<file path="src/rtl/uart_pkg.sv">
// uart_pkg: shared types and defaults for the UART receiver slice.
//   rx_state_e     - receiver control states
//   DEF_DATA_BITS  - default data bits per frame
//   DEF_OVERSAMPLE - default sample ticks per bit
//   eff_div()      - baud divisor with 0 mapped to 1
package uart_pkg;

   localparam int unsigned DEF_DATA_BITS  = 8;
   localparam int unsigned DEF_OVERSAMPLE = 16;

   typedef enum logic [2:0] {
      ST_IDLE,
      ST_START,
      ST_DATA,
      ST_PARITY,
      ST_STOP,
      ST_BREAK
   } rx_state_e;

   function automatic logic [15:0] eff_div(input logic [15:0] div);
      return (div == 16'd0) ? 16'd1 : div;
   endfunction

endpackage

</file>
<file path="src/rtl/uart_rx_datapath.sv">
// uart_rx_datapath: synchronizer, tick divider, shift register, output buffer.
//   in : clk, rst_n, rx, baud_div, parity_en, parity_odd, stop2, rx_ready,
//        err_clr, and control strobes from uart_rx_fsm
//   out: rx_sync, rx_fall, tick, cfg_parity_en, cfg_stop2, data_zero, ferr_now
//        (to control), rx_data, rx_valid, parity_err, frame_err, overrun
module uart_rx_datapath
   import uart_pkg::*;
#(
   parameter int unsigned DATA_BITS = DEF_DATA_BITS
) (
   input  logic                 clk,
   input  logic                 rst_n,
   input  logic                 rx,
   input  logic [15:0]          baud_div,
   input  logic                 parity_en,
   input  logic                 parity_odd,
   input  logic                 stop2,
   input  logic                 rx_ready,
   input  logic                 err_clr,
   input  logic                 busy,
   input  logic                 start_go,
   input  logic                 shift_en,
   input  logic                 par_smp,
   input  logic                 stop_smp,
   input  logic                 frame_end,
   output logic                 rx_sync,
   output logic                 rx_fall,
   output logic                 tick,
   output logic                 cfg_parity_en,
   output logic                 cfg_stop2,
   output logic                 data_zero,
   output logic                 ferr_now,
   output logic [DATA_BITS-1:0] rx_data,
   output logic                 rx_valid,
   output logic                 parity_err,
   output logic                 frame_err,
   output logic                 overrun
);

   logic                 sync1_q, sync1_d;
   logic                 sync2_q, sync2_d;
   logic                 prev_q, prev_d;
   logic [15:0]          cfg_div_q, cfg_div_d;
   logic                 cfg_pen_q, cfg_pen_d;
   logic                 cfg_podd_q, cfg_podd_d;
   logic                 cfg_s2_q, cfg_s2_d;
   logic [15:0]          div_cnt_q, div_cnt_d;
   logic [DATA_BITS-1:0] shift_q, shift_d;
   logic                 par_bit_q, par_bit_d;
   logic                 ferr_q, ferr_d;
   logic                 load_pend_q, load_pend_d;
   logic [DATA_BITS-1:0] rx_data_q, rx_data_d;
   logic                 rx_valid_q, rx_valid_d;
   logic                 perr_q, perr_d;
   logic                 ferr_out_q, ferr_out_d;
   logic                 ovr_q, ovr_d;
   logic [15:0]          div_last;
   logic                 load_ok;

   always_ff @(posedge clk or negedge rst_n) begin
      if (!rst_n) begin
         sync1_q     <= 1'b1;
         sync2_q     <= 1'b1;
         prev_q      <= 1'b1;
         cfg_div_q   <= '0;
         cfg_pen_q   <= 1'b0;
         cfg_podd_q  <= 1'b0;
         cfg_s2_q    <= 1'b0;
         div_cnt_q   <= '0;
         shift_q     <= '0;
         par_bit_q   <= 1'b0;
         ferr_q      <= 1'b0;
         load_pend_q <= 1'b0;
         rx_data_q   <= '0;
         rx_valid_q  <= 1'b0;
         perr_q      <= 1'b0;
         ferr_out_q  <= 1'b0;
         ovr_q       <= 1'b0;
      end else begin
         sync1_q     <= sync1_d;
         sync2_q     <= sync2_d;
         prev_q      <= prev_d;
         cfg_div_q   <= cfg_div_d;
         cfg_pen_q   <= cfg_pen_d;
         cfg_podd_q  <= cfg_podd_d;
         cfg_s2_q    <= cfg_s2_d;
         div_cnt_q   <= div_cnt_d;
         shift_q     <= shift_d;
         par_bit_q   <= par_bit_d;
         ferr_q      <= ferr_d;
         load_pend_q <= load_pend_d;
         rx_data_q   <= rx_data_d;
         rx_valid_q  <= rx_valid_d;
         perr_q      <= perr_d;
         ferr_out_q  <= ferr_out_d;
         ovr_q       <= ovr_d;
      end
   end

   assign div_last = eff_div(cfg_div_q) - 16'd1;
   assign tick     = busy & (div_cnt_q == div_last);
   assign load_ok  = load_pend_q & (~rx_valid_q | rx_ready);

   always_comb begin
      sync1_d     = rx;
      sync2_d     = sync1_q;
      prev_d      = sync2_q;
      cfg_div_d   = cfg_div_q;
      cfg_pen_d   = cfg_pen_q;
      cfg_podd_d  = cfg_podd_q;
      cfg_s2_d    = cfg_s2_q;
      div_cnt_d   = '0;
      shift_d     = shift_q;
      par_bit_d   = par_bit_q;
      ferr_d      = ferr_q;
      load_pend_d = frame_end;
      rx_data_d   = rx_data_q;
      rx_valid_d  = rx_valid_q;
      perr_d      = perr_q;
      ferr_out_d  = ferr_out_q;
      ovr_d       = ovr_q;

      // Frame configuration is frozen for the whole frame at START entry.
      if (start_go) begin
         cfg_div_d  = baud_div;
         cfg_pen_d  = parity_en;
         cfg_podd_d = parity_odd;
         cfg_s2_d   = stop2;
         ferr_d     = 1'b0;
      end else if (busy) begin
         div_cnt_d = tick ? '0 : div_cnt_q + 16'd1;
      end

      if (shift_en) begin
         shift_d = {sync2_q, shift_q[DATA_BITS-1:1]};
      end
      if (par_smp) begin
         par_bit_d = sync2_q;
      end
      if (stop_smp) begin
         ferr_d = ferr_now;
      end

      // A new word loading overrides the handshake clearing rx_valid.
      if (load_ok) begin
         rx_data_d  = shift_q;
         rx_valid_d = 1'b1;
         perr_d     = cfg_pen_q & ((^shift_q ^ par_bit_q) != cfg_podd_q);
         ferr_out_d = ferr_q;
      end else if (rx_valid_q && rx_ready) begin
         rx_valid_d = 1'b0;
      end

      if (load_pend_q && !load_ok) begin
         ovr_d = 1'b1;
      end else if (err_clr) begin
         ovr_d = 1'b0;
      end
   end

   assign rx_sync       = sync2_q;
   assign rx_fall       = prev_q & ~sync2_q;
   assign cfg_parity_en = cfg_pen_q;
   assign cfg_stop2     = cfg_s2_q;
   assign data_zero     = (shift_q == '0);
   assign ferr_now      = ferr_q | (stop_smp & ~sync2_q);
   assign rx_data       = rx_data_q;
   assign rx_valid      = rx_valid_q;
   assign parity_err    = perr_q;
   assign frame_err     = ferr_out_q;
   assign overrun       = ovr_q;

endmodule

</file>
<file path="src/rtl/uart_rx_fsm.sv">
// uart_rx_fsm: frame sequencing for the UART receiver.
//   in : clk, rst_n, rx_sync (synchronized line), rx_fall (1->0 edge),
//        tick (sample tick), cfg_parity_en/cfg_stop2 (per-frame config),
//        data_zero (shift register all 0), ferr_now (frame error incl. this sample)
//   out: busy, start_go (START entry), shift_en (data sample), par_smp (parity
//        sample), stop_smp (stop sample), frame_end (final stop sample)
module uart_rx_fsm
   import uart_pkg::*;
#(
   parameter int unsigned DATA_BITS  = DEF_DATA_BITS,
   parameter int unsigned OVERSAMPLE = DEF_OVERSAMPLE
) (
   input  logic clk,
   input  logic rst_n,
   input  logic rx_sync,
   input  logic rx_fall,
   input  logic tick,
   input  logic cfg_parity_en,
   input  logic cfg_stop2,
   input  logic data_zero,
   input  logic ferr_now,
   output logic busy,
   output logic start_go,
   output logic shift_en,
   output logic par_smp,
   output logic stop_smp,
   output logic frame_end
);

   localparam int unsigned TW = $clog2(OVERSAMPLE);
   localparam int unsigned BW = $clog2(DATA_BITS);
   localparam logic [TW-1:0] HALF_TICK = TW'(OVERSAMPLE / 2 - 1);
   localparam logic [TW-1:0] LAST_TICK = TW'(OVERSAMPLE - 1);
   localparam logic [BW-1:0] LAST_BIT  = BW'(DATA_BITS - 1);

   rx_state_e     state_q, state_d;
   logic [TW-1:0] tick_cnt_q, tick_cnt_d;
   logic [BW-1:0] bit_cnt_q, bit_cnt_d;
   logic          stop_cnt_q, stop_cnt_d;

   always_ff @(posedge clk or negedge rst_n) begin
      if (!rst_n) begin
         state_q    <= ST_IDLE;
         tick_cnt_q <= '0;
         bit_cnt_q  <= '0;
         stop_cnt_q <= 1'b0;
      end else begin
         state_q    <= state_d;
         tick_cnt_q <= tick_cnt_d;
         bit_cnt_q  <= bit_cnt_d;
         stop_cnt_q <= stop_cnt_d;
      end
   end

   always_comb begin
      state_d    = state_q;
      tick_cnt_d = tick_cnt_q;
      bit_cnt_d  = bit_cnt_q;
      stop_cnt_d = stop_cnt_q;
      start_go   = 1'b0;
      shift_en   = 1'b0;
      par_smp    = 1'b0;
      stop_smp   = 1'b0;
      frame_end  = 1'b0;

      case (state_q)
         ST_IDLE: begin
            if (rx_fall) begin
               state_d    = ST_START;
               start_go   = 1'b1;
               tick_cnt_d = '0;
               bit_cnt_d  = '0;
               stop_cnt_d = 1'b0;
            end
         end

         // Re-check the start bit near its middle; a high line here is a glitch.
         ST_START: begin
            if (tick) begin
               if (tick_cnt_q == HALF_TICK) begin
                  tick_cnt_d = '0;
                  state_d    = rx_sync ? ST_IDLE : ST_DATA;
               end else begin
                  tick_cnt_d = tick_cnt_q + TW'(1);
               end
            end
         end

         ST_DATA: begin
            if (tick) begin
               if (tick_cnt_q == LAST_TICK) begin
                  tick_cnt_d = '0;
                  shift_en   = 1'b1;
                  bit_cnt_d  = bit_cnt_q + BW'(1);
                  if (bit_cnt_q == LAST_BIT) begin
                     state_d = cfg_parity_en ? ST_PARITY : ST_STOP;
                  end
               end else begin
                  tick_cnt_d = tick_cnt_q + TW'(1);
               end
            end
         end

         ST_PARITY: begin
            if (tick) begin
               if (tick_cnt_q == LAST_TICK) begin
                  tick_cnt_d = '0;
                  par_smp    = 1'b1;
                  state_d    = ST_STOP;
               end else begin
                  tick_cnt_d = tick_cnt_q + TW'(1);
               end
            end
         end

         // ferr_now already folds in the stop sample taken this cycle.
         ST_STOP: begin
            if (tick) begin
               if (tick_cnt_q == LAST_TICK) begin
                  tick_cnt_d = '0;
                  stop_smp   = 1'b1;
                  if (cfg_stop2 && !stop_cnt_q) begin
                     stop_cnt_d = 1'b1;
                  end else begin
                     frame_end = 1'b1;
                     state_d   = (ferr_now && data_zero) ? ST_BREAK : ST_IDLE;
                  end
               end else begin
                  tick_cnt_d = tick_cnt_q + TW'(1);
               end
            end
         end

         ST_BREAK: begin
            if (rx_sync) begin
               state_d = ST_IDLE;
            end
         end

         default: state_d = ST_IDLE;
      endcase
   end

   assign busy = (state_q != ST_IDLE);

endmodule

</file>
<file path="src/rtl/uart_rx.sv">
// uart_rx: oversampling UART receiver with single-word output buffer.
//   clk, rst_n                  - clock, asynchronous active-low reset
//   rx                          - serial line (idle high, asynchronous)
//   baud_div                    - clocks per sample tick (0 acts as 1)
//   parity_en/parity_odd/stop2  - frame format, latched at frame start
//   rx_data/rx_valid/rx_ready   - received word handshake
//   parity_err/frame_err        - status of the held word
//   overrun/err_clr             - sticky lost-frame flag and its clear
//   busy                        - a frame (or break) is in progress
module uart_rx
   import uart_pkg::*;
#(
   parameter int unsigned DATA_BITS  = DEF_DATA_BITS,
   parameter int unsigned OVERSAMPLE = DEF_OVERSAMPLE
) (
   input  logic                 clk,
   input  logic                 rst_n,
   input  logic                 rx,
   input  logic [15:0]          baud_div,
   input  logic                 parity_en,
   input  logic                 parity_odd,
   input  logic                 stop2,
   output logic [DATA_BITS-1:0] rx_data,
   output logic                 rx_valid,
   input  logic                 rx_ready,
   output logic                 parity_err,
   output logic                 frame_err,
   output logic                 overrun,
   input  logic                 err_clr,
   output logic                 busy
);

   logic rx_sync, rx_fall, tick, cfg_parity_en, cfg_stop2, data_zero, ferr_now;
   logic start_go, shift_en, par_smp, stop_smp, frame_end;

   uart_rx_fsm #(
      .DATA_BITS (DATA_BITS),
      .OVERSAMPLE(OVERSAMPLE)
   ) u_fsm (
      .clk          (clk),
      .rst_n        (rst_n),
      .rx_sync      (rx_sync),
      .rx_fall      (rx_fall),
      .tick         (tick),
      .cfg_parity_en(cfg_parity_en),
      .cfg_stop2    (cfg_stop2),
      .data_zero    (data_zero),
      .ferr_now     (ferr_now),
      .busy         (busy),
      .start_go     (start_go),
      .shift_en     (shift_en),
      .par_smp      (par_smp),
      .stop_smp     (stop_smp),
      .frame_end    (frame_end)
   );

   uart_rx_datapath #(
      .DATA_BITS(DATA_BITS)
   ) u_dp (
      .clk          (clk),
      .rst_n        (rst_n),
      .rx           (rx),
      .baud_div     (baud_div),
      .parity_en    (parity_en),
      .parity_odd   (parity_odd),
      .stop2        (stop2),
      .rx_ready     (rx_ready),
      .err_clr      (err_clr),
      .busy         (busy),
      .start_go     (start_go),
      .shift_en     (shift_en),
      .par_smp      (par_smp),
      .stop_smp     (stop_smp),
      .frame_end    (frame_end),
      .rx_sync      (rx_sync),
      .rx_fall      (rx_fall),
      .tick         (tick),
      .cfg_parity_en(cfg_parity_en),
      .cfg_stop2    (cfg_stop2),
      .data_zero    (data_zero),
      .ferr_now     (ferr_now),
      .rx_data      (rx_data),
      .rx_valid     (rx_valid),
      .parity_err   (parity_err),
      .frame_err    (frame_err),
      .overrun      (overrun)
   );

endmodule

</file>
<file path="config.mk">
export PLATFORM = asap7
export DESIGN_NAME = uart_rx
export DESIGN_NICKNAME = d
export VERILOG_FILES = /design/src/rtl/uart_pkg.sv /design/src/rtl/uart_rx_datapath.sv /design/src/rtl/uart_rx_fsm.sv /design/src/rtl/uart_rx.sv
export SDC_FILE = /design/constraint.sdc
export NUM_CORES = 1
export LEC_CHECK = 0
export BUFFER_PORTS_ARGS = -buffer_cell BUFx2_ASAP7_75t_R
export CAP_MARGIN = 25
export CORE_ASPECT_RATIO = 2
export CORE_MARGIN = 1
export CORE_UTILIZATION = 40
export CORNER = TC
export CTS_CLUSTER_SIZE = 40
export DETAILED_ROUTE_END_ITERATION = 7
export MAX_ROUTING_LAYER = M5
export SLEW_MARGIN = 40
export SYNTH_ARGS = -nofsm -noshare
export SYNTH_HDL_FRONTEND = slang
export SYNTH_SLANG_ARGS = --single-unit
</file>
<file path="constraint.sdc">
# times in ps, capacitances in fF
create_clock -name clk -period 510 [get_ports clk]
set_input_delay 25.5 -clock clk [delete_from_list [all_inputs] [get_ports clk]]
set_output_delay 25.5 -clock clk [all_outputs]
set_load 3 [all_outputs]
</file>
---- Word-level counts from Yosys, hierarchy flattened ----
Cells that the tools add are included.
storage, ports and cells
  flip-flop bits (word level) ............. 72
  latch bits .............................. 0
  RAM bits ................................ 0
  memory bits (read-only) ................. 0
  bits of input ports ..................... 24
  output and inout bits ................... 13
  memories kept ........................... 0
operators by class
  add/sub/neg operators ................... 4
  multipliers ............................. 0
  div/mod/pow operators ................... 0
  magnitude comparators ................... 0
  eq/ne operators ......................... 24
  shift-type cells ........................ 0
  multiplexer cells ....................... 52
  bitwise operators ....................... 10
  reduce and logical (&&, ||, !) cells .... 22
operators by type and width
  kind                     count
  $mux W16                 4
  $mux W3                  17
  $ne A2 B1 Y1 const B     12
  $mux W1                  21
  $mux W4                  5
  $pmux W3 S6              1
  $add A16 B1 Y16 const B  1
  $eq A16 B16 Y1           1
  $logic_not A16 Y1        1
  $sub A16 B1 Y16 const B  1
  $pmux W4 S3              1
  $reduce_and A12 Y1       1
  $reduce_bool A2 Y1       5
  $eq A3 B3 Y1 const B     3
  $logic_not A8 Y1         1
  $reduce_and A4 Y1        2
  $reduce_xor A8 Y1        1
  $eq A3 B2 Y1 const B     2
  $pmux W3 S2              1
  $reduce_bool A3 Y1       2
  $and A1 B1 Y1            5
  $reduce_and A5 Y1        1
  $add A4 B1 Y4 const B    1
  $eq A4 B3 Y1 const B     1
  other kinds (14)         21

---- Logic depth before layout (Yosys ltp) ----
Gate-level depths: netlist of run 1.
  depth in word-level cells ............... 15
  gate-level depth with buffers ........... 11

---- Cells and area by module ----
From an unflattened synthesis of run 1, not the netlist that was laid out.
second synthesis, totals
  cell total of the unflattened synthesis .. 421
  area, all modules ....................... 61.061 µm²
by module, submodules not included
  module            times used  cells each  area each (µm²)  sequential area each (µm²)
  uart_rx_datapath  1           317         48.406           23.124
  uart_rx_fsm       1           104         12.655           4.170

---- Least setup slack after synthesis of run 1 ----
Ideal clock, no wire load.
  path kind ............................... register -> register
  from .................................... register u_dp.cfg_div_q[5]
  to ...................................... register u_dp.par_bit_q
  library setup time ...................... 18.8 ps
  data arrival time ....................... 430.8 ps
  required time ........................... 491.2 ps
  slack ................................... 60.4 ps
  stages on the path, launching flop included .. 10
  period minus slack after synthesis ...... 449.6 ps
  path through ............................ DFFASRHQNx1 > AND5x2 > AO31x2 > XNOR2x2 > AO221x2 > OR5x2 > OR4x1 > OR4x1 > NAND2x1 > OA21x2
between the ends
  word-level cells in the longest chain between the ends .. 7
ends and longest elaborated chain
  element                 line                     RTL
  start, declared         uart_rx_datapath.sv:43   logic [15:0] cfg_div_q, cfg_div_d;
  start signal, assigned  uart_rx_datapath.sv:83   cfg_div_q <= cfg_div_d;
  $logic_not A16 Y1       uart_pkg.sv:21           return (div == 16'd0) ? 16'd1 : div;
  $mux W16 (*)            uart_pkg.sv:21
  $sub A16 B1 Y16 (*)     uart_rx_datapath.sv:100  assign div_last = eff_div(cfg_div_q) - 16'd1;
  $eq A16 B16 Y1 (*)      uart_rx_datapath.sv:101  assign tick = busy & (div_cnt_q == div_last);
  $and A1 B1 Y1 (*)       uart_rx_datapath.sv:101
  $mux W1 (*)             -
  $mux W1 (*)             uart_rx_fsm.sv:66        case (state_q)
  end signal, assigned    uart_rx_datapath.sv:89   par_bit_q <= par_bit_d;
  end, declared           uart_rx_datapath.sv:49   logic par_bit_q, par_bit_d;
Every way passes the cells marked *; elsewhere a longest branch is shown, timed or not.
A chain may end at the register's enable or synchronous reset.

---- Worst setup path after layout of run 1 ----
  from .................................... register u_dp.cfg_div_q[6]
  to ...................................... register u_dp.shift_q[2]
between the ends
  word-level cells in the longest chain between the ends .. 7
ends and longest elaborated chain
  element               line                     RTL
  $logic_not A16 Y1     uart_pkg.sv:21
  $mux W16 (*)          uart_pkg.sv:21
  $sub A16 B1 Y16 (*)   uart_rx_datapath.sv:100
  $eq A16 B16 Y1 (*)    uart_rx_datapath.sv:101
  $and A1 B1 Y1 (*)     uart_rx_datapath.sv:101
  $mux W1 (*)           -
  $mux W1 (*)           uart_rx_fsm.sv:66
  end signal, assigned  uart_rx_datapath.sv:88   shift_q <= shift_d;
  end, declared         uart_rx_datapath.sv:48   logic [DATA_BITS-1:0] shift_q, shift_d;
Marked as above.

==> results of run 1 <==
where the power goes:
part	internal [µW]	switching [µW]
clock	57.6	60.9
combinational	177	181
sequential	170	42.7
synthesized netlist by cell type (3+ instances only):
library cell	count	area (µm²)
AOI21x1	18	2.10
NAND2x1	37	3.24
OR3x1	19	1.66
OA211x2	10	1.17
AO21x1	26	2.27
DFFASRHQNx1	72	27.3
AND3x1	34	2.97
AND2x2	23	2.01
OA21x2	17	1.74
XOR2x2	6	0.962
NAND3x1	3	0.481
NOR2x1	26	2.27
AND4x2	4	0.467
AND5x1	3	0.350
BUFx8	3	0.525
OR4x1	8	0.816
AND4x1	6	0.612
OR5x1	3	0.350
XNOR2x2	18	2.89
OR4x2	4	0.467
OR2x2	9	0.787
BUFx2	7	0.510
BUFx3	4	0.350
NOR3x1	3	0.481
OAI21x1	8	0.933
INVx1	45	1.97
metrics by stage:
step | worst slack [ps] | power (µW) | std cells
3_5_place_dp | 37.1 | 566 | 672
5_1_grt | 26.0 | 714 | 732
3_3_place_gp | 41.4 | 563 | 670
2_1_floorplan | 60.4 | 525 | 507
6_report | 36.2 | 689 | 732
4_1_cts | 38.3 | 690 | 731
per-layer routing:
| metal | global-route usage, % | up-vias | wire length (µm) | share of wire (%) |
|---|---|---|---|---|
| M1 | - | 1747 | - | - |
| M2 | 12.2 | 2500 | 383 | 30 |
| M3 | 19.4 | 158 | 786 | 61 |
| M4 | 1.67 | 43 | 59 | 4.6 |
| M5 | 3.33 | 0 | 62 | 4.8 |
| M6 | - | 0 | 0 | 0 |
| M7 | - | - | 0 | 0 |
layout make-up:
cell class                 count  area (µm²)
clock buffer                  12        1.50
clock inverter                 3       0.277
sequential                    72        27.3
fill                         812        77.7
tie                           72        3.15
multi-input combinational    302        32.2
tap                          130        3.79
timing repair buffer          96        7.51
inverter                      45        1.97
final timing paths:
kind,start,endpoint,cells after the start
worst max-delay path,u_dp.cfg_div_q[6]$_DFFE_PN0P_,u_dp.shift_q[2]$_DFFE_PN0P_,9
min in group clk,rx,u_dp.sync1_q$_DFF_PN1_,4
worst min-delay path,rst_n,u_fsm.bit_cnt_q[2]$_DFFE_PN0P_,4
max in group asynchronous,rst_n,u_dp.cfg_div_q[5]$_DFFE_PN0P_,5
worst max register to register,u_dp.cfg_div_q[6]$_DFFE_PN0P_,u_dp.shift_q[2]$_DFFE_PN0P_,9
worst min register to register,u_dp.sync1_q$_DFF_PN1_,u_dp.rx_sync$_DFF_PN1_,1
sequential cells by signal, indices dropped and copies added, names as in the netlist, 3 cells and up:
| name | cells |
|---|---|
| u_dp.div_cnt_q | 16 |
| u_fsm.state_q | 3 |
| u_fsm.bit_cnt_q | 3 |
| u_dp.rx_data | 8 |
| u_dp.shift_q | 8 |
| u_dp.cfg_div_q | 16 |
| u_fsm.tick_cnt_q | 4 |
worst max-delay path: cells and delay by family, from the launching register on:
family          cells  cell delay, ps
flops               1              76
simple gates        4             230
compound gates      3              92
xor+xnor            1              40
buf+inv             1              13
cell families after synthesis:
family / Yosys count / synth area share [%]
AO/OA/AOI/OAI: 91 / 16.3
XOR/XNOR: 24 / 6.09
buffers and inverters: 61 / 5.72
flip-flops: 72 / 43.2
other: 1 / 0.0692
AND/OR/NAND/NOR: 187 / 28.6
==> results.tsv, run 1 <==
stage	metric	value	unit
clock_tree	post-cts-setup-buffer-count	0	
clock_tree	h-tree-depth	3	
clock_tree	cts_resized	0	
hold_path	hold_path.class	in -> async	
clock_tree	cts_hold_buffers	44	
cells_and_area	drive_above_1_share	35.2	%
outcome	status	completed	
timing	rsz0062_at_grt	false	
timing	fmax	2.11	GHz
global_routing	first_global_vias	4517	
clock_tree	cts_tree	done	
timing	hold_violations	0	
global_routing	grt_overflow	0	
timing	clock_skew	4.61	ps
cells_and_area	final_common_cell	BUFx2	
timing	final.min_clock_period	474	ps
pwr	peakVddDrop	0.00215	V
timing	hold_slack	7.88	ps
logic_synthesis	ys_seq_elements	72	
die	io_pins	37	
setup_path	worstSetupPathType	reg -> reg	
cells_and_area	fin_area	77.7	µm²
detailed_routing	ant_nets	0	
logic_synthesis	synth_cell_types	40	
detailed_routing	dr.pass1.iters	4	
cells_and_area	num_antenna_cells	0	
logic_synthesis	yosysSeqAreaShare	43.2	%
clock_tree	clockRootBuffer	BUFx4	
global_routing	grt_start_max_net_pins	34	
detailed_routing	wl_per_cell	1.76	µm
setup_path	critical_path_arrival	519	ps
logic_synthesis	synth-main-ff-cell	DFFASRHQNx1	
setup_path	max_stage_delay	76	ps
detailed_routing	drt-total-wl	1290	µm
pwr	p_leak	0.0535	µW
cells_and_area	area_growth	23.0	%
cells_and_area	final_cell_mix	BUFx2, DFFASRHQNx1, TIEHIx1	
cells_and_area	final_util	50.0	%
logic_synthesis	synth_warnings	1	
detailed_routing	drt_iter0_markers	97	
detailed_routing	vias	4448	
timing	drv_slew	0	
setup_path	cp_max_fo	10	
die	die_y	19.8	µm
die	initial_core_util	40.7	%
detailed_routing	viasPerCell	6.08	
global_routing	track_usage	9.96	%
clock_tree	clock_sinks	72	
timing	slew-limit-headroom	54.2	%
place	io_buffers	36	
logic_synthesis	syn-instance-count	436	
clock_tree	cts_buffers	9	
logic_synthesis	synthesis.area	63.2	µm²
detailed_routing	drc_errors	0	
global_routing	grt_first_pass_wirelength	2090	µm
pwr	powerDensity	8860	nW/µm²
place	hpwl	1010	µm
place	finalWeightedCongestion	0.613	
setup_path	crit_path_start_kind	flop	
clock_tree	clk_latency	64	ps
die	core	155	µm²
setup_path	r2r_slack	36	ps
timing	fin_crit_sh	92.9	%
setup_path	cp_cell_sequence	AND5x2 > AO31x2 > XNOR2x2 > AO221x2 > OR5x2 > NOR3x2 > INVx1 > OR4x1 > AOI21x1	
clock_tree	clk_transition_reported_paths	24	ps
clock_tree	clock_path_buffers	2	
job	drv_cap	0	
logic_synthesis	async_flop_share	100	%
setup_path	required	555	ps
setup_path	worst_setup_path_end_kind	flop	
place	placed_area	72.7	µm²
setup_path	slowest_stage	DFFASRHQNx1	
die	dieArea	215	µm²
die	fp.dieW	10.9	µm
timing	fin_tns_setup	0	ps
die	row_count	65	
timing	setup_viol	0	
timing	worstMarginPinSlew	147	ps
logic_synthesis	syn_area_per_cell	0.145	µm²
cells_and_area	num-nets-final	622	
Note: power is estimated with default switching activity, not from simulation.
==> run 2: changes to the inputs <==
==> constraint.sdc (replaced) <==
# times in ps, capacitances in fF
create_clock -name clk -period 510 [get_ports clk]
set_input_delay 102 -clock clk [delete_from_list [all_inputs] [get_ports clk]]
set_output_delay 102 -clock clk [all_outputs]
set_load 3 [all_outputs]
==> run 2 against run 1 <==
Non-clock buffer count down 45. Sequential share of layout area up 1.5 points. Critical path depth unchanged. Critical endpoint is now u_dp.shift_q[1]$_DFFE_PN0P_. Clock-buffer cell count is 1 lower. Combinational power is 1% lower. Sequential power about the same. Global-route usage decreased by 0.49 points.
==> results.tsv, run 2 (same netlist as run 1, synthesis figures left out) <==
stage	metric	value	unit	change
pwr	pwr-share-comb	51.8	%	was 51.9%
outcome	status	completed		unchanged
timing	hold_violations	0		unchanged
global_routing	grt_start_max_net_pins	73		was 34
setup_path	crit_path_start_kind	flop		unchanged
die	row_count	65		unchanged
global_routing	track_usage	9.47	%	was 9.96%
setup_path	slowest_stage	DFFASRHQNx1		unchanged
timing	final.min_clock_period	475	ps	was 474 ps
detailed_routing	drt_iter0_markers	93		was 97
cells_and_area	final_cell_mix	DFFASRHQNx1, TIEHIx1, INVx1		was BUFx2, DFFASRHQNx1, TIEHIx1
global_routing	grt_first_pass_wirelength	1980	µm	was 2090 µm
cells_and_area	num-nets-final	577		was 622
clock_tree	h-tree-depth	3		unchanged
pwr	p_sw_share	42.1	%	was 41.3%
die	initial_core_util	40.7	%	unchanged
clock_tree	cts_tree	done		unchanged
timing	fmax	2.11	GHz	about the same
die	core	155	µm²	unchanged
timing	fin_tns_setup	0	ps	unchanged
setup_path	path_delay_family	simple AND/OR/NAND/NOR gates		unchanged
detailed_routing	ant_nets	0		unchanged
place	hpwl	978	µm	was 1010 µm
timing	clock_skew	4.67	ps	was 4.61 ps
timing	fin_crit_sh	93.1	%	was 92.9%
detailed_routing	dr.pass1.iters	4		unchanged
detailed_routing	viasPerCell	6.16		was 6.08
place	io_buffers	36		unchanged
die	io_pins	37		unchanged
cells_and_area	drive_above_1_share	30.1	%	was 35.2%
setup_path	worst_setup_path_end_kind	flop		unchanged
detailed_routing	vias	4241		was 4448
detailed_routing	drt-total-wl	1260	µm	was 1290 µm
clock_tree	clockRootBuffer	BUFx4		unchanged
clock_tree	clock_sinks	72		unchanged
cells_and_area	num_antenna_cells	0		unchanged
clock_tree	clock_path_buffers	2		unchanged
die	fp.dieW	10.9	µm	unchanged
detailed_routing	wl_per_cell	1.82	µm	was 1.76 µm
pwr	pwr-share-seq	31.1	%	was 30.9%
die	die_y	19.8	µm	unchanged
job	drv_cap	0		unchanged
cells_and_area	multi_input_area	32.2	µm²	unchanged
timing	drv_slew	0		unchanged
clock_tree	post-cts-setup-buffer-count	0		unchanged
clock_tree	cts_resized	0		unchanged
setup_path	max_stage_delay	76	ps	about the same
timing	hold_slack	36.6	ps	was 7.88 ps
pwr	pwr-share-clk	17.1	%	was 17.2%
timing	worstMarginPinSlew	143	ps	was 147 ps
global_routing	grt_overflow	0		unchanged
cells_and_area	largestRegisters	u_dp.cfg_div_q: 16 flops, u_dp.div_cnt_q: 16 flops		unchanged
place	finalWeightedCongestion	0.608		was 0.613
pwr	powerDensity	9160	nW/µm²	was 8860 nW/µm²
setup_path	critical_path_arrival	521	ps	was 519 ps
hold_path	hold_path.class	in -> reg		was in -> async
cells_and_area	nFillCells	826		was 812
pwr	p_int	396	µW	was 404 µW
setup_path	cp_cell_sequence	AND5x2 > AO31x2 > XNOR2x2 > AO221x2 > OR5x2 > NOR3x2 > INVx1 > OR4x1 > AOI21x1		unchanged
setup_path	worstSetupPathType	reg -> reg		unchanged
clock_tree	clk_transition_reported_paths	25	ps	was 24 ps
timing	slew-limit-headroom	55.4	%	was 54.2%
clock_tree	cts_buffers	9		unchanged
setup_path	cp_max_fo	10		unchanged
die	dieArea	215	µm²	unchanged
clock_tree	cts_hold_buffers	0		was 44
detailed_routing	drc_errors	0		unchanged
timing	setup_viol	0		unchanged
clock_tree	clk_latency	65	ps	was 64 ps
setup_path	required	556	ps	was 555 ps
pwr	p_switching	288	µW	was 284 µW
setup_path	crit_buf_inv	1		unchanged
cells_and_area	area_growth	18.1	%	was 23.0%
global_routing	first_global_vias	4196		was 4517
pwr	peakVddDrop	0.00228	V	was 0.00215 V
cells_and_area	ff_latch_area	27.3	µm²	unchanged
timing	rsz0062_at_grt	false		unchanged
pwr	p_leak	0.0507	µW	was 0.0535 µW
## run 2: power groups by stage
stage	Combinational [µW]	Sequential, µW	Clock [µW]
2_1_floorplan	315	210	0
3_3_place_gp	346	216	0
3_5_place_dp	350	217	0
4_1_cts	351	213	120
5_1_grt	369	215	124
6_report	354	212	117
## run 2: per-layer routing
layer	part of all wire, %	track usage [%]	routed length [µm]
M2	31	11.5	387
M3	62	19.0	774
M4	4.4	1.71	55
M5	2.9	2.36	37
M6	0	-	0
M7	0	-	0
## run 2: final cells by class
class,count,share of cell area [%]
multi-input cells,302,43.2
flip-flops and latches,72,36.6
repair buffers,51,5.92
well taps,130,5.08
tie cells,72,4.22
inverters,45,2.64
clock buffers,11,1.78
clock inverters,5,0.606
## run 2: path summary, 6_finish.rpt
kind / slack, ps / depth (start not counted) / to / from
min in group asynchronous: 53 / 2 / u_fsm.state_q[1]$_DFFE_PN0P_ / rst_n
worst min-delay path: 37 / 1 / u_dp.sync1_q$_DFF_PN1_ / rx
worst min register to register: 44 / 1 / u_dp.rx_sync$_DFF_PN1_ / u_dp.sync1_q$_DFF_PN1_
worst max register to register: 35 / 9 / u_dp.shift_q[1]$_DFFE_PN0P_ / u_dp.cfg_div_q[6]$_DFFE_PN0P_
max in group asynchronous: 361 / 4 / u_dp.rx_data[4]$_DFFE_PN0P_ / rst_n
worst max-delay path: 35 / 9 / u_dp.shift_q[1]$_DFFE_PN0P_ / u_dp.cfg_div_q[6]$_DFFE_PN0P_
## run 2: stage by stage
step	std cells	power [µW]	instance area (µm²)	utilization, %	setup slack, ps
global route	688	709	74.6	48.0	26.1
floorplan	507	525	66.3	-	60.4
finish	688	684	74.6	48.0	35.0
CTS	686	683	74.0	47.6	37.8
global placement	670	562	72.2	46.5	42.3
detailed placement	670	566	72.2	46.5	37.9
==> run 3: changes to the inputs <==
--- a/config.mk
+++ b/config.mk
@@ -9,12 +9,15 @@
 export CAP_MARGIN = 25
 export CORE_ASPECT_RATIO = 2
 export CORE_MARGIN = 1
-export CORE_UTILIZATION = 40
+export CORE_UTILIZATION = 50
 export CORNER = TC
 export CTS_CLUSTER_SIZE = 40
 export DETAILED_ROUTE_END_ITERATION = 7
 export MAX_ROUTING_LAYER = M5
+export PLACE_DENSITY = 0.7
 export SLEW_MARGIN = 40
 export SYNTH_ARGS = -nofsm -noshare
 export SYNTH_HDL_FRONTEND = slang
+export SYNTH_HIERARCHICAL = 1
+export SYNTH_MINIMUM_KEEP_SIZE = 0
 export SYNTH_SLANG_ARGS = --single-unit
==> run 3 against run 2 <==
The flow now finishes with violations (negative setup slack). Sequential power fell by 9.9%. First-iteration DRC count fell by 1.1%. Die area decreased by 20%. Non-clock buffer count up 35. Sequential share of layout area decreased by 0.62 points. Combinational power grew 13%. Clock-buffer cell count down 1. Via count up 0.38%. Worst hold slack lost 5.4 ps. Final area increased by 1.7%. Worst setup slack got worse by 50 ps. Largest power group unchanged.
==> results.tsv, run 3 <==
stage	metric	value	unit	change
global_routing	grt_first_pass_wirelength	1920	µm	was 1980 µm
detailed_routing	viasPerCell	6.16		about the same
die	row_count	57		was 65
die	die_y	17.6	µm	was 19.8 µm
setup_path	r2r_end	u_fsm/state_q[0]$_DFFE_PN0P_		was u_dp.shift_q[1]$_DFFE_PN0P_
cells_and_area	nFillCells	670		was 826
logic_synthesis	yosysTopAreaCellShare	44.7	%	was 43.2%
outcome	violations	negative setup slack		
cells_and_area	area_growth	24.3	%	was 18.1%
setup_path	reg2reg_depth	15		was 9
logic_synthesis	ys_seq_elements	72		unchanged
logic_synthesis	synth_comb_area_leader	simple AND/OR/NAND/NOR gates		unchanged
clock_tree	cts_buffers	9		unchanged
timing	fmax	1.90	GHz	was 2.11 GHz
logic_synthesis	yosys.area.top_type	DFFASRHQNx1		unchanged
detailed_routing	drt_iter0_markers	92		was 93
clock_tree	clk_latency	65	ps	about the same
logic_synthesis	synthesis.area	61.1	µm²	was 63.2 µm²
clock_tree	clockRootBuffer	BUFx4		unchanged
detailed_routing	m4_wirelength	56	µm	was 55 µm
setup_path	worstSetupPathType	reg -> reg		unchanged
pwr	power	705	µW	was 684 µW
detailed_routing	vias	4257		was 4241
detailed_routing	drc_errors	0		unchanged
pwr	p_int	422	µW	was 396 µW
setup_path	cp_max_fo	7		was 10
outcome	status	finished with violations		was completed
cells_and_area	num-nets-final	596		was 577
setup_path	required	557	ps	was 556 ps
cells_and_area	multi_input_area	30.5	µm²	was 32.2 µm²
logic_synthesis	yosysSeqAreaShare	44.7	%	was 43.2%
timing	final.min_clock_period	525	ps	was 475 ps
setup_path	cp_cell_sequence	AND4x2 > AND5x2 > XNOR2x2 > OR5x1 > OR5x1 > OR4x2 > INVx4 > AND4x2 > AND2x4 > AO21x1 > AO21x1 > AO22x1 > NAND2x1 > OR4x1 > OAI21x1		was AND5x2 > AO31x2 > XNOR2x2 > AO221x2 > OR5x2 > NOR3x2 > INVx1 > OR4x1 > AOI21x1
pwr	p_sw_share	40.2	%	was 42.1%
timing	clock_skew	5.60	ps	was 4.67 ps
logic_synthesis	synth_area_leaders	DFFASRHQNx1, XNOR2x2, OA21x2, AO21x1, NAND2x1		was DFFASRHQNx1, NAND2x1, AND3x1, XNOR2x2, AO21x1
pwr	peakVddDrop	0.00209	V	was 0.00228 V
setup_path	slowest_stage	DFFASRHQNx1		unchanged
logic_synthesis	synth_xor_area_share	9.74	%	was 6.09%
global_routing	first_global_vias	4075		was 4196
clock_tree	clk_transition_reported_paths	28	ps	was 25 ps
pwr	powerDensity	9290	nW/µm²	was 9160 nW/µm²
pwr	pwr-share-clk	16.1	%	was 17.1%
timing	setup_viol	11		was 0
die	io_pins	37		unchanged
pwr	p_leak	0.0565	µW	was 0.0507 µW
cells_and_area	num_antenna_cells	0		unchanged
detailed_routing	wl_m3	664	µm	was 774 µm
detailed_routing	wl_per_cell	1.68	µm	was 1.82 µm
hold_path	hold_path.class	in -> async		was in -> reg
logic_synthesis	synth_commonest_cells	DFFASRHQNx1, INVx1, AO21x1, XNOR2x2		was DFFASRHQNx1, INVx1, NAND2x1, AND3x1
logic_synthesis	synth_most_common_cell	DFFASRHQNx1		unchanged
timing	fin_crit_sh	103	%	was 93.1%
detailed_routing	wl_m2	418	µm	was 387 µm
place	dp.cells	668		was 670
logic_synthesis	synthSimpleGateAreaFrac	25.7	%	was 28.6%
cells_and_area	final_cell_mix	DFFASRHQNx1, TIEHIx1, BUFx3		was DFFASRHQNx1, TIEHIx1, INVx1
place	finalWeightedCongestion	0.600		was 0.608
global_routing	grt_overflow	0		unchanged
job	drv_cap	0		unchanged
cells_and_area	largestRegisters	u_dp/cfg_div_q: 16 flops, u_dp/div_cnt_q: 16 flops		was u_dp.cfg_div_q: 16 flops, u_dp.div_cnt_q: 16 flops
setup_path	critical_path_arrival	572	ps	was 521 ps
setup_path	max_stage_delay	63	ps	was 76 ps
place	io_buffers	36		unchanged
pwr	pwr-share-seq	27.0	%	was 31.1%
cells_and_area	ff_latch_area	27.3	µm²	unchanged
clock_tree	cts_hold_buffers	0		unchanged
setup_path	worst_setup_path_end_kind	flop		unchanged
clock_tree	cts_tree	done		unchanged
detailed_routing	drt-total-wl	1160	µm	was 1260 µm
timing	slew-limit-headroom	63.9	%	was 55.4%
logic_synthesis	synth_compound_area_share	13.8	%	was 16.3%
logic_synthesis	synth-main-ff-cell	DFFASRHQNx1		unchanged
setup_path	r2r_slack	-15	ps	was 35 ps
pwr	pwr-share-comb	56.8	%	was 51.8%
timing	worst_slack	-15.2	ps	was 35.0 ps
global_routing	track_usage	11.1	%	was 9.47%
global_routing	grt_start_max_net_pins	43		was 73
die	core	120	µm²	was 155 µm²
logic_synthesis	synthAdderAreaFrac	0	%	unchanged
setup_path	crit_buf_inv	1		unchanged
detailed_routing	dr.pass1.iters	3		was 4
setup_path	crit_path_start_kind	flop		unchanged
die	fp.dieW	9.81	µm	was 10.9 µm
logic_synthesis	async_flop_share	100	%	unchanged
logic_synthesis	syn_area_per_cell	0.145	µm²	about the same
cells_and_area	fin_cells	691		was 688
timing	hold_violations	0		unchanged
place	hpwl	886	µm	was 978 µm
pwr	p_switching	283	µW	was 288 µW
logic_synthesis	syn-instance-count	421		was 436
logic_synthesis	synth_cell_types	39		was 40
logic_synthesis	synth_warnings	34		was 1
cells_and_area	final_util	63.4	%	was 48.0%
timing	rsz0062_at_grt	true		was false
clock_tree	clock_path_buffers	2		unchanged
die	initial_core_util	51.0	%	was 40.7%
clock_tree	clock_sinks	72		unchanged
timing	worstMarginPinSlew	116	ps	was 143 ps
die	dieArea	173	µm²	was 215 µm²
cells_and_area	drive_above_1_share	38.6	%	was 30.1%
setup_path	r2r-start	u_dp/cfg_div_q[3]$_DFFE_PN0P_		was u_dp.cfg_div_q[6]$_DFFE_PN0P_
detailed_routing	ant_nets	0		unchanged
setup_path	path_delay_family	simple AND/OR/NAND/NOR gates		unchanged
timing	drv_slew	0		unchanged
clock_tree	h-tree-depth	3		unchanged
-- run 3: cell count changes in the layout (fill, tap and decap cells not counted), sizes merged, moves of 4 or more --
cell,before,now
XNOR2,18,29
AO21,26,30
AND4,10,22
AOI21,18,6
OA211,10,5
OA21,17,26
OR2,10,3
AND3,34,21
NAND2,37,28
BUF,62,96
-- run 3: area by class of cell --
class,count,share of cell area (%)
inverters,46,2.92
repair buffers,86,9.79
repair inverters,1,0.115
flip-flops and latches,72,36.0
tie cells,72,4.15
clock buffers,10,1.44
well taps,114,4.38
multi-input cells,284,40.2
clock inverters,6,1.09
-- run 3: logic make-up after synthesis --
family | count (synthesis)
AOI/OAI and AO/OA | 82
xor gates and xnor gates | 37
buffers and inverters | 63
DFF | 72
other | 2
and+or+nand+nor | 165
-- run 3: metal layers --
layer | share of wire [%] | vias up | global-route usage, %
M1 | - | 1663 | -
M2 | 36 | 2405 | 17.3
M3 | 57 | 165 | 19.5
M4 | 4.8 | 24 | 1.93
M5 | 2.1 | 0 | 2.20
M6 | 0 | 0 | -
M7 | 0 | - | -
-- run 3: power groups by stage --
stage	Clock (µW)	Combinational (µW)	Sequential, µW
2_1_floorplan	0	286	207
3_3_place_gp	0	388	194
3_5_place_dp	0	391	194
4_1_cts	115	394	190
5_1_grt	119	416	193
6_report	114	401	191
-- run 3: worst max-delay path by stage --
stage | cells past startpoint | slack [ps] | end | start
detailed placement | 15 | -40 | u_fsm/state_q[0]$_DFFE_PN0P_ | u_dp/cfg_div_q[1]$_DFFE_PN0P_
global placement | 15 | -36 | u_fsm/state_q[0]$_DFFE_PN0P_ | u_dp/cfg_div_q[1]$_DFFE_PN0P_
global route | 15 | -25 | u_fsm/state_q[0]$_DFFE_PN0P_ | u_dp/cfg_div_q[3]$_DFFE_PN0P_
finish | 15 | -15 | u_fsm/state_q[0]$_DFFE_PN0P_ | u_dp/cfg_div_q[3]$_DFFE_PN0P_
floorplan | 16 | -74 | u_fsm/state_q[0]$_DFFE_PN0P_ | u_dp/cfg_div_q[4]$_DFFE_PN0P_
CTS | 15 | -14 | u_fsm/state_q[0]$_DFFE_PN0P_ | u_dp/cfg_div_q[0]$_DFFE_PN0P_
-- run 3: per-stage QoR --
stage	TNS, ps	instance area [µm²]	hold slack (ps)	setup slack, ps
floorplan	-674	64.6	46.6	-74.2
global placement	-315	72.8	47.1	-36.1
detailed placement	-346	72.8	48.1	-40.0
CTS	-140	75.2	32.3	-14.5
global route	-220	75.9	27.9	-24.8
finish	-113	75.9	31.2	-15.2
-- run 3: timing repair --
action	4_1_cts	5_1_grt
setup buffers	2	2
gates cloned	1	0
setup endpoints to repair	14	14
pin swaps	16	8
resized for setup	11	1
